$ cat src/rtl/imm_operand_encoder_if.sv
// Handshake and result bundle for the rotated-immediate encoder.
// The master side issues start/value; the slave side is the encoder.
interface imm_operand_encoder_if;
  logic        start;
  logic [31:0] value;
  logic        busy;
  logic        done;
  logic        valid;
  logic        inverted;
  logic [3:0]  rotate_imm;
  logic [7:0]  imm8;
  logic [11:0] encoding;
  logic        carry_out;

  modport master (
    output start, value,
    input  busy, done, valid, inverted, rotate_imm, imm8, encoding, carry_out
  );

  modport slave (
    input  start, value,
    output busy, done, valid, inverted, rotate_imm, imm8, encoding, carry_out
  );
endinterface

$ cat src/rtl/imm_operand_encoder.sv
// Iterative encoder of a 32-bit constant into {rotate_imm, imm8}.
// One rotation is tried per cycle; optional second pass on the complement for MOV/MVN.
module imm_operand_encoder #(
  parameter bit ALLOW_INVERT = 1'b1
) (
  input logic                 clk,
  input logic                 reset_n,
  imm_operand_encoder_if.slave bus
);

  typedef enum logic [1:0] {StIdle, StSearch, StDone} state_e;

  state_e      state_q, state_d;
  logic [31:0] work_q, work_d;
  logic [3:0]  rot_q, rot_d;
  logic        pass_q, pass_d;

  logic        valid_q, valid_d;
  logic        inverted_q, inverted_d;
  logic [3:0]  rotate_q, rotate_d;
  logic [7:0]  imm8_q, imm8_d;
  logic        carry_q, carry_d;
  logic        load_res;

  // Rotate left by 2*rot: the upper half of the doubled word shifted left.
  logic [4:0]  shamt;
  logic [63:0] doubled;
  logic [31:0] cand;
  logic        hit;

  assign shamt   = {rot_q, 1'b0};
  assign doubled = {work_q, work_q} << shamt;
  assign cand    = doubled[63:32];
  assign hit     = (cand[31:8] == 24'd0);

  always_comb begin
    state_d    = state_q;
    work_d     = work_q;
    rot_d      = rot_q;
    pass_d     = pass_q;
    load_res   = 1'b0;
    valid_d    = 1'b0;
    inverted_d = 1'b0;
    rotate_d   = 4'd0;
    imm8_d     = 8'd0;
    carry_d    = 1'b0;

    unique case (state_q)
      StIdle, StDone: begin
        if (bus.start) begin
          work_d  = bus.value;
          rot_d   = 4'd0;
          pass_d  = 1'b0;
          state_d = StSearch;
        end else begin
          state_d = StIdle;
        end
      end
      StSearch: begin
        if (hit) begin
          state_d    = StDone;
          load_res   = 1'b1;
          valid_d    = 1'b1;
          inverted_d = pass_q;
          rotate_d   = rot_q;
          imm8_d     = cand[7:0];
          // A zero rotation leaves the shifter carry untouched.
          carry_d    = (rot_q != 4'd0) && work_q[31];
        end else if (rot_q != 4'd15) begin
          rot_d = rot_q + 4'd1;
        end else if (!pass_q && ALLOW_INVERT) begin
          work_d = ~work_q;
          rot_d  = 4'd0;
          pass_d = 1'b1;
        end else begin
          state_d  = StDone;
          load_res = 1'b1;
        end
      end
      default: state_d = StIdle;
    endcase
  end

  always_ff @(posedge clk) begin
    if (!reset_n) begin
      state_q    <= StIdle;
      work_q     <= 32'd0;
      rot_q      <= 4'd0;
      pass_q     <= 1'b0;
      valid_q    <= 1'b0;
      inverted_q <= 1'b0;
      rotate_q   <= 4'd0;
      imm8_q     <= 8'd0;
      carry_q    <= 1'b0;
    end else begin
      state_q <= state_d;
      work_q  <= work_d;
      rot_q   <= rot_d;
      pass_q  <= pass_d;
      if (load_res) begin
        valid_q    <= valid_d;
        inverted_q <= inverted_d;
        rotate_q   <= rotate_d;
        imm8_q     <= imm8_d;
        carry_q    <= carry_d;
      end
    end
  end

  assign bus.busy       = (state_q == StSearch);
  assign bus.done       = (state_q == StDone);
  assign bus.valid      = valid_q;
  assign bus.inverted   = inverted_q;
  assign bus.rotate_imm = rotate_q;
  assign bus.imm8       = imm8_q;
  assign bus.encoding   = {rotate_q, imm8_q};
  assign bus.carry_out  = carry_q;

endmodule

$ cat src/flat_wrapper.sv
// flat-port wrapper written by rule: the top's interface ports become plain ports
module imm_operand_encoder_flat 
#(
  parameter bit ALLOW_INVERT = 1'b1
)
  (clk, reset_n, bus_start, bus_value, bus_busy, bus_done, bus_valid, bus_inverted, bus_rotate_imm, bus_imm8, bus_encoding, bus_carry_out);
  imm_operand_encoder_if bus_i ();
  input logic clk;
  input logic reset_n;
  input wire logic [$bits(bus_i.start)-1:0] bus_start;
  input wire logic [$bits(bus_i.value)-1:0] bus_value;
  output wire logic [$bits(bus_i.busy)-1:0] bus_busy;
  output wire logic [$bits(bus_i.done)-1:0] bus_done;
  output wire logic [$bits(bus_i.valid)-1:0] bus_valid;
  output wire logic [$bits(bus_i.inverted)-1:0] bus_inverted;
  output wire logic [$bits(bus_i.rotate_imm)-1:0] bus_rotate_imm;
  output wire logic [$bits(bus_i.imm8)-1:0] bus_imm8;
  output wire logic [$bits(bus_i.encoding)-1:0] bus_encoding;
  output wire logic [$bits(bus_i.carry_out)-1:0] bus_carry_out;
  assign bus_i.start = bus_start;
  assign bus_i.value = bus_value;
  assign bus_busy = bus_i.busy;
  assign bus_done = bus_i.done;
  assign bus_valid = bus_i.valid;
  assign bus_inverted = bus_i.inverted;
  assign bus_rotate_imm = bus_i.rotate_imm;
  assign bus_imm8 = bus_i.imm8;
  assign bus_encoding = bus_i.encoding;
  assign bus_carry_out = bus_i.carry_out;
  imm_operand_encoder #(.ALLOW_INVERT(ALLOW_INVERT)) u_core (.clk(clk), .reset_n(reset_n), .bus(bus_i));
endmodule
$ cat config.mk
export PLATFORM = ihp-sg13g2
export DESIGN_NAME = imm_operand_encoder_flat
export DESIGN_NICKNAME = d
export VERILOG_FILES = /design/src/rtl/imm_operand_encoder_if.sv /design/src/rtl/imm_operand_encoder.sv /design/src/flat_wrapper.sv
export SDC_FILE = /design/constraint.sdc
export NUM_CORES = 1
export LEC_CHECK = 0
export BUFFER_PORTS_ARGS = -buffer_cell sg13g2_buf_2
export CORE_MARGIN = 30
export CORE_UTILIZATION = 60
export CTS_CLUSTER_SIZE = 5
export DETAILED_ROUTE_END_ITERATION = 7
export GPL_ROUTABILITY_DRIVEN = 0
export PLACE_DENSITY_LB_ADDON = 0.08
export SYNTH_ARGS = -nofsm -noshare
export SYNTH_HDL_FRONTEND = slang
export SYNTH_SLANG_ARGS = --single-unit
$ cat constraint.sdc
create_clock -name clk -period 2.2 [get_ports clk]
set_input_delay 0.44 -clock clk [delete_from_list [all_inputs] [get_ports clk]]
set_output_delay 0.44 -clock clk [all_outputs]
set_load 0.005 [all_outputs]
$ cat ihp-sg13g2_excerpts/config.mk
# Excerpt of ihp-sg13g2/config.mk
# The design's config.mk overrides what is set with ?=.
export DONT_USE_CELLS += \
sg13g2_lgcp_1 \
sg13g2_sighold \
sg13g2_slgcp_1 \
sg13g2_dfrbp_2
export IO_PLACER_V ?= Metal2
export IO_PLACER_H ?= Metal3
export MIN_ROUTING_LAYER    ?= Metal2
export MAX_ROUTING_LAYER    ?= Metal5
$ cat ihp-sg13g2_excerpts/tech.lef
# Excerpt of ihp-sg13g2/lef/sg13g2_tech.lef
LAYER Metal1
  TYPE ROUTING ;
  DIRECTION HORIZONTAL ;
  PITCH 0.42 ;
  WIDTH 0.16 ;
END Metal1
LAYER Metal2
  TYPE ROUTING ;
  DIRECTION VERTICAL ;
  PITCH 0.48 ;
  WIDTH 0.20 ;
END Metal2
LAYER Metal3
  TYPE ROUTING ;
  DIRECTION HORIZONTAL ;
  PITCH 0.42 ;
  WIDTH 0.20 ;
END Metal3
LAYER Metal4
  TYPE ROUTING ;
  DIRECTION VERTICAL ;
  PITCH 0.48 ;
  WIDTH 0.20 ;
END Metal4
LAYER Metal5
  TYPE ROUTING ;
  DIRECTION HORIZONTAL ;
  PITCH 0.42 ;
  WIDTH 0.20 ;
END Metal5
# Excerpt of ihp-sg13g2/lef/sg13g2_stdcell.lef
SITE CoreSite
  CLASS CORE ;
  SIZE 0.48 BY 3.78 ;
END CoreSite
$ cat ihp-sg13g2_excerpts/setRC.tcl
# Excerpt of ihp-sg13g2/setRC.tcl
# Resistance in kohm and capacitance in pF, per um of wire. Final timing uses extracted values instead.
set_layer_rc -layer Metal2 -resistance 2.53519E-03 -capacitance 1.69121E-04
set_layer_rc -layer Metal3 -resistance 1.54329E-03 -capacitance 1.82832E-04
set_layer_rc -layer Metal4 -resistance 6.31424E-04 -capacitance 1.66454E-04
set_layer_rc -layer Metal5 -resistance 6.84051E-04 -capacitance 8.57431E-05
set_wire_rc -signal -resistance 2.07259E-03 -capacitance 1.73072E-04
set_wire_rc -clock -resistance 2.48603E-03 -capacitance 1.44812E-04
$ cat ihp-sg13g2_excerpts/cells.lib
/* An excerpt, not the whole library; the values are those that the flow read. Cells: for some kinds
   of gate, the type with the most instances after synthesis. Some cells of the worst setup path
   after layout are included. Some of that path's arcs have their delay table, with only the index
   points near the path's slews and loads. Where several tables fit an arc's edges, the slowest sets
   its delay; tables that set no delay on this path are left out. Everything else is left out. */
/* ihp-sg13g2/lib/sg13g2_stdcell_typ_1p20V_25C.lib */
library (sg13g2_stdcell_typ_1p20V_25C) {
  delay_model : table_lookup;
  capacitive_load_unit (1,pf);
  leakage_power_unit : "1pW";
  time_unit : "1ns";
  voltage_unit : "1V";
  input_threshold_pct_fall : 50;
  input_threshold_pct_rise : 50;
  nom_temperature : 25;
  nom_voltage : 1.2;
  output_threshold_pct_fall : 50;
  output_threshold_pct_rise : 50;
  slew_lower_threshold_pct_fall : 20;
  slew_lower_threshold_pct_rise : 20;
  slew_upper_threshold_pct_fall : 80;
  slew_upper_threshold_pct_rise : 80;
  operating_conditions (sg13g2_stdcell_typ_1p20V_25C) {
    process : 1;
    temperature : 25;
    voltage : 1.2;
  }
  lu_table_template (TIMING_DELAY_7x7ds1) {
    variable_1 : input_net_transition;
    variable_2 : total_output_net_capacitance;
  }
  cell (sg13g2_a21oi_1) {
    area : 9.072;
    cell_leakage_power : 114.477;
    pin (Y) {
      direction : "output";
      function : "!((A1*A2)+B1)";
      max_capacitance : 0.3;
    }
    pin (A1) {
      direction : "input";
      capacitance : 0.00301392;
    }
    pin (A2) {
      direction : "input";
      capacitance : 0.00304949;
    }
    pin (B1) {
      direction : "input";
      capacitance : 0.00287829;
    }
  }
  cell (sg13g2_a21oi_2) {
    area : 14.5152;
    pin (Y) {
      direction : "output";
      function : "!((A1*A2)+B1)";
      max_capacitance : 0.6;
      timing () {
        related_pin : "B1";
        timing_sense : negative_unate;
        timing_type : combinational;
        when : "(A1 * !A2)";
        cell_rise (TIMING_DELAY_7x7ds1) {
          index_1 ("0.0186, 0.0966, 0.174, 0.3294");
          index_2 ("0.001, 0.0468");
          values ( \
            "0.0401992, 0.177198", \
            "0.0660543, 0.212434", \
            "0.0811689, 0.246335", \
            "0.101726, 0.305888" \
          );
        }
      }
    }
    pin (A1) {
      direction : "input";
      capacitance : 0.00581304;
    }
    pin (A2) {
      direction : "input";
      capacitance : 0.00608028;
    }
    pin (B1) {
      direction : "input";
      capacitance : 0.00564011;
    }
  }
  cell (sg13g2_buf_1) {
    area : 7.2576;
    cell_leakage_power : 110.317;
    pin (X) {
      direction : "output";
      function : "A";
      max_capacitance : 0.3;
    }
    pin (A) {
      direction : "input";
      capacitance : 0.00226339;
    }
  }
  cell (sg13g2_buf_2) {
    area : 9.072;
    pin (X) {
      direction : "output";
      function : "A";
      max_capacitance : 0.6;
      timing () {
        related_pin : "A";
        timing_sense : positive_unate;
        timing_type : combinational;
        cell_rise (TIMING_DELAY_7x7ds1) {
          index_1 ("0.0966, 0.174");
          index_2 ("0.001, 0.0468");
          values ( \
            "0.0935084, 0.164723", \
            "0.117733, 0.190429" \
          );
        }
      }
    }
    pin (A) {
      direction : "input";
      capacitance : 0.00261926;
    }
  }
  cell (sg13g2_dfrbpq_1) {
    area : 48.9888;
    cell_leakage_power : 510.516;
    pin (Q) {
      direction : "output";
      function : "IQ";
      max_capacitance : 0.3;
      timing () {
        related_pin : "CLK";
        timing_sense : non_unate;
        timing_type : rising_edge;
        cell_rise (TIMING_DELAY_7x7ds1) {
          index_1 ("0.0186, 0.0966");
          index_2 ("0.0234, 0.039");
          values ( \
            "0.221556, 0.264872", \
            "0.259702, 0.303134" \
          );
        }
      }
    }
    pin (CLK) {
      direction : "input";
      capacitance : 0.00276968;
    }
    pin (D) {
      direction : "input";
      capacitance : 0.00141962;
    }
    pin (RESET_B) {
      direction : "input";
      capacitance : 0.00508666;
    }
    ff (IQ,IQN) {
      clear : "RESET_B'";
      clocked_on : "CLK";
      next_state : "D";
    }
  }
  cell (sg13g2_mux2_1) {
    area : 18.144;
    pin (X) {
      direction : "output";
      function : "(!S*A0)+(S*A1)";
      max_capacitance : 0.3;
      timing () {
        related_pin : "S";
        timing_sense : negative_unate;
        timing_type : combinational;
        when : "(A0 * !A1)";
        cell_fall (TIMING_DELAY_7x7ds1) {
          index_1 ("0.0186, 0.0966, 0.174");
          index_2 ("0.001, 0.0234");
          values ( \
            "0.138607, 0.204684", \
            "0.171992, 0.237997", \
            "0.193266, 0.259153" \
          );
        }
      }
    }
    pin (A0) {
      direction : "input";
      capacitance : 0.00278055;
    }
    pin (A1) {
      direction : "input";
      capacitance : 0.00288461;
    }
    pin (S) {
      direction : "input";
      capacitance : 0.00505031;
    }
  }
  cell (sg13g2_nor2_1) {
    area : 7.2576;
    pin (Y) {
      direction : "output";
      function : "!(A+B)";
      max_capacitance : 0.3;
      timing () {
        related_pin : "B";
        timing_sense : negative_unate;
        timing_type : combinational;
        cell_rise (TIMING_DELAY_7x7ds1) {
          index_1 ("0.0186, 0.0966, 0.174");
          index_2 ("0.001, 0.0234, 0.039");
          values ( \
            "0.0354437, 0.167884, 0.257977", \
            "0.0583183, 0.203188, 0.293381", \
            "0.0706742, 0.236449, 0.327929" \
          );
        }
      }
    }
    pin (A) {
      direction : "input";
      capacitance : 0.00304068;
    }
    pin (B) {
      direction : "input";
      capacitance : 0.00291906;
    }
  }
}
## The excerpt's cells in the synthesized netlist

Instances and area:

| cell | number | area (um2) |
|---|---|---|
| a21oi_1 | 93 | 843.7 |
| dfrbpq_1 | 54 | 2645.4 |
| buf_1 | 50 | 362.9 |
| mux2_1 | 43 | 780.2 |
| nor2_1 | 38 | 275.8 |
| buf_2 | 6 | 54.4 |
| a21oi_2 | 1 | 14.5 |
| types not in the excerpt (29) | 280 | 3581.4 |
| all cells | 565 | 8558.3 |

## Cell delays on the worst setup path of the routed design

With extracted wires. A load is pins plus wire; the timer also models wire resistance, so a delay can differ from the table's value at that load.

- Path type: register -> register
- Clock arrival at the launching flip-flop: 0.2340 ns

Arc by arc:

| cell | timing arc | edges | input wire delay (ns) | slew at the input (ns) | output load (pF) | arc delay (ns) |
|---|---|---|---|---|---|---|
| dfrbpq_1 | CLK -> Q | rise -> rise | 0.0000 | 0.0479 | 0.0321 | 0.2599 |
| buf_1 | A -> X | rise -> rise | 0.0003 | 0.1355 | 0.0273 | 0.1707 |
| buf_2 | A -> X | rise -> rise | 0.0003 | 0.1175 | 0.0423 | 0.1643 |
| mux2_1 | S -> X | rise -> fall | 0.0006 | 0.0960 | 0.0088 | 0.1945 |
| nor2_1 | B -> Y | fall -> rise | 0.0000 | 0.0519 | 0.0082 | 0.0897 |
| a21oi_1 | B1 -> Y | rise -> fall | 0.0000 | 0.0919 | 0.0062 | 0.0603 |
| nor4_1 | C -> Y | fall -> rise | 0.0001 | 0.0708 | 0.0086 | 0.2042 |
| o21ai_1 | A2 -> Y | rise -> fall | 0.0001 | 0.1984 | 0.0136 | 0.1493 |
| a21oi_2 | B1 -> Y | fall -> rise | 0.0003 | 0.1082 | 0.0381 | 0.1888 |
| buf_1 | A -> X | rise -> rise | 0.0009 | 0.1848 | 0.0291 | 0.1887 |
| mux2_1 | S -> X | rise -> fall | 0.0003 | 0.1253 | 0.0045 | 0.1902 |
| a21oi_1 | A2 -> Y | fall -> rise | 0.0000 | 0.0394 | 0.0045 | 0.0831 |

- Arrival: 2.1807 ns
- Required time: 2.3106 ns
- Path slack: 0.1298 ns

==> impl_metrics.py <==
metrics = {
    "clock_network": {
        "cts_root_buf": "buf_4",
        "htreeDepth": 3,
        "clkSinkCount": 54,
        "clockBufferDepth": 2,
        "cts_buffers": 9,
        "clk_pin_slew_worst_paths_ns": 0.05,
        "cts_hold_buf": 0,
        "clk_latency_ns": 0.24,
        "cts_tree": "done",
    },
    "finish": {
        "fin_area_mm2": 0.00932,
        "n_antenna_cell": 0,
        "fin_nets": 737,
        "drive_gt1_share_pct": 12.8,
        "area_growth_pct": 8.90,
    },
    "floorplan": {
        "rows": 31,
        "initial_core_util_pct": 61.4,
        "coreArea_mm2": 0.0139,
        "tapCellCount": 0,
        "die_x_um": 179,
        "die_h_um": 179,
        "ios": 64,
        "die_area_mm2": 0.0322,
    },
    "synthesis": {
        "ys_ff_latch": 54,
        "yosysTopAreaCell": "dfrbpq_1",
        "syn_inst": 565,
        "synth.distinct_cells": 36,
        "synth-simple-area-share_pct": 16.9,
        "ys_top_cells_by_count": "a21oi_1, dfrbpq_1, buf_1",
        "synth_most_common_cell": "a21oi_1",
        "yosys-top-cells-area": "dfrbpq_1, a21oi_1, mux2_1, mux4_1, a221oi_1",
        "yosysWarnings": 1,
        "synth_comb_area_leader": "compound AO/OA/AOI/OAI gates",
        "syn_area_mm2": 0.00856,
        "synth_top_area_share_pct": 30.9,
        "synthFlopType": "dfrbpq_1",
        "yosys.area_share.xor_xnor_pct": 0.170,
        "syn_area_per_cell_um2": 15.1,
        "synth_compound_area_share_pct": 21.4,
        "synth-seq-area-share_pct": 30.9,
        "synthMuxAreaShare_pct": 17.0,
    },
    "placed_design": {
        "dp_hpwl_um": 15800,
        "placement.io_buffers": 63,
        "placed_cell_area_mm2": 0.00916,
    },
    "drt": {
        "wl_metal2_um": 9640,
        "antenna_left": 0,
        "drt_iter0_drc": 356,
        "routed-wl-metal4_um": 1360,
        "num_vias": 4659,
        "dr.pass1.iters": 4,
        "via_per_inst": 6.64,
        "wl_metal3_um": 8280,
        "wl_per_cell_um": 27.5,
        "routed_wl_um": 19300,
        "drc": 0,
    },
    "global_routing": {
        "grt_use_total_pct": 8.08,
        "antenna_found_initial": 0,
        "grt_max_degree": 9,
        "grt_overflow": 0,
        "grt_pass1_wl_um": 29900,
        "grt_pass1_vias": 4593,
    },
    "setup_path": {
        "cp-end-kind": "register",
        "cp-start-kind": "register",
        "path_class": "reg2reg",
        "required_ns": 2.31,
        "crit_fanout": 8,
        "crit_arrival_ns": 2.18,
    },
    "timing": {
        "hold_viol": 0,
        "setup_tns_ns": 0,
        "slew_viol_final": 0,
        "fin_crit_sh_pct": 94.1,
        "timing.fmax_mhz": 483,
        "rsz0062_at_grt": "false",
        "drv_fanout": 0,
        "worst_pin_slew_ns": 0.251,
        "slew_headroom_pct": 90.0,
        "final-setup-viol-count": 0,
        "fin_crit_ns": 2.07,
        "finalClockSkew_ns": 0.00663,
    },
    "job": {
        "max_cap_viol_count": 0,
    },
    "status": {
        "outcome": "completed",
    },
    "pwr": {
        "power_density_mw_per_mm2": 244,
        "vdd_drop_max_v": 0.00437,
        "leakagePower_nw": 330,
    },
    "min_path": {
        "holdCritPathClass": "reg2reg",
    },
}
-- cell usage in the layout (no fill, tap or decap), drive strengths merged --
master  instances
a21o            5
a21oi          94
a221oi         37
a22oi           6
and2           19
and3            9
and4            1
buf           158
dfrbpq         54
inv            33
mux2           48
mux4           15
nand2          26
nand2b          5
nand3          19
nand3b          1
nand4           3
nor2           39
nor2b           8
nor3           19
nor4            7
o21ai          34
or2             3
or3             2
or4             2
tiehi          54
xor2            1
-- critical path, cell delays in order, from the launching register on --
cell	delay, ns
dfrbpq_1	0.26
buf_1	0.17
buf_2	0.16
mux2_1	0.19
nor2_1	0.09
a21oi_1	0.06
nor4_1	0.20
o21ai_1	0.15
a21oi_2	0.19
buf_1	0.19
mux2_1	0.19
a21oi_1	0.08
-- metrics by stage --
step	total power, mW	instances	worst slack, ns	utilization (%)	hold WS (ns)
after floorplan	1.80	618	0.539	-	0.285
after global placement	1.90	689	0.229	65.6	0.285
after detailed placement	1.91	689	0.200	65.6	0.289
after CTS	2.28	700	0.132	66.7	0.305
after global routing	2.37	702	0.00208	66.8	0.325
final	2.28	702	0.130	66.8	0.301
-- cell type report --
type                            count  area (µm²)
Inverter                           31         174
Fill cell                         731        4630
Tie cell                           54         392
Clock inverter                      2        10.9
Sequential cell                    54        2650
Multi-Input combinational cell    403        4740
Timing Repair Buffer              149        1220
Clock buffer                        9         131
-- power by group --
part           switching, mW  internal (mW)  total [mW]
Sequential            0.0468           1.38        1.43
Combinational          0.261          0.218       0.479
Clock                  0.216          0.154       0.371
-- timing repair --
action,in CTS,in global routing
resized for setup,0,4
setup buffers,0,2
endpoints found under the setup margin,0,25
-- sequential cells by signal, summed over array words and instances (netlist names) --
register               cells
u_core.bus.inverted        1
u_core.bus.rotate_imm      4
u_core.work_q             32
u_core.bus.carry_out       1
u_core.rot_q               4
u_core.bus.valid           1
u_core.pass_q              1
u_core.bus.imm8            8
u_core.state_q             2
-- path summary, 6_finish.rpt --
check | cells after the start | slack [ns] | to | from
max reg2reg | 11 | 0.13 | u_core.rot_q[3] | u_core.rot_q[1]
min | 2 | 0.30 | u_core.bus.valid | u_core.bus.valid
max | 11 | 0.13 | u_core.rot_q[3] | u_core.rot_q[1]
min reg2reg | 2 | 0.30 | u_core.bus.valid | u_core.bus.valid
-- cells by family (layout without fill, tap and decap cells) --
kind of cell    Yosys count  count (layout)
simple gates            163             163
compound gates          176             176
other cells               1              54
buf+inv                 107             191
mux                      63              63
xor+xnor                  1               1
flops                    54              54
-- routing by layer --
metal	vias up	global-route usage [%]	part of all wire (%)
Metal4	6	0.578	7.0
Metal2	2115	20.4	50
Metal1	2317	-	-
Metal5	-	0	0.24
Metal3	221	12.3	43
(Power assumes the default switching activity.)
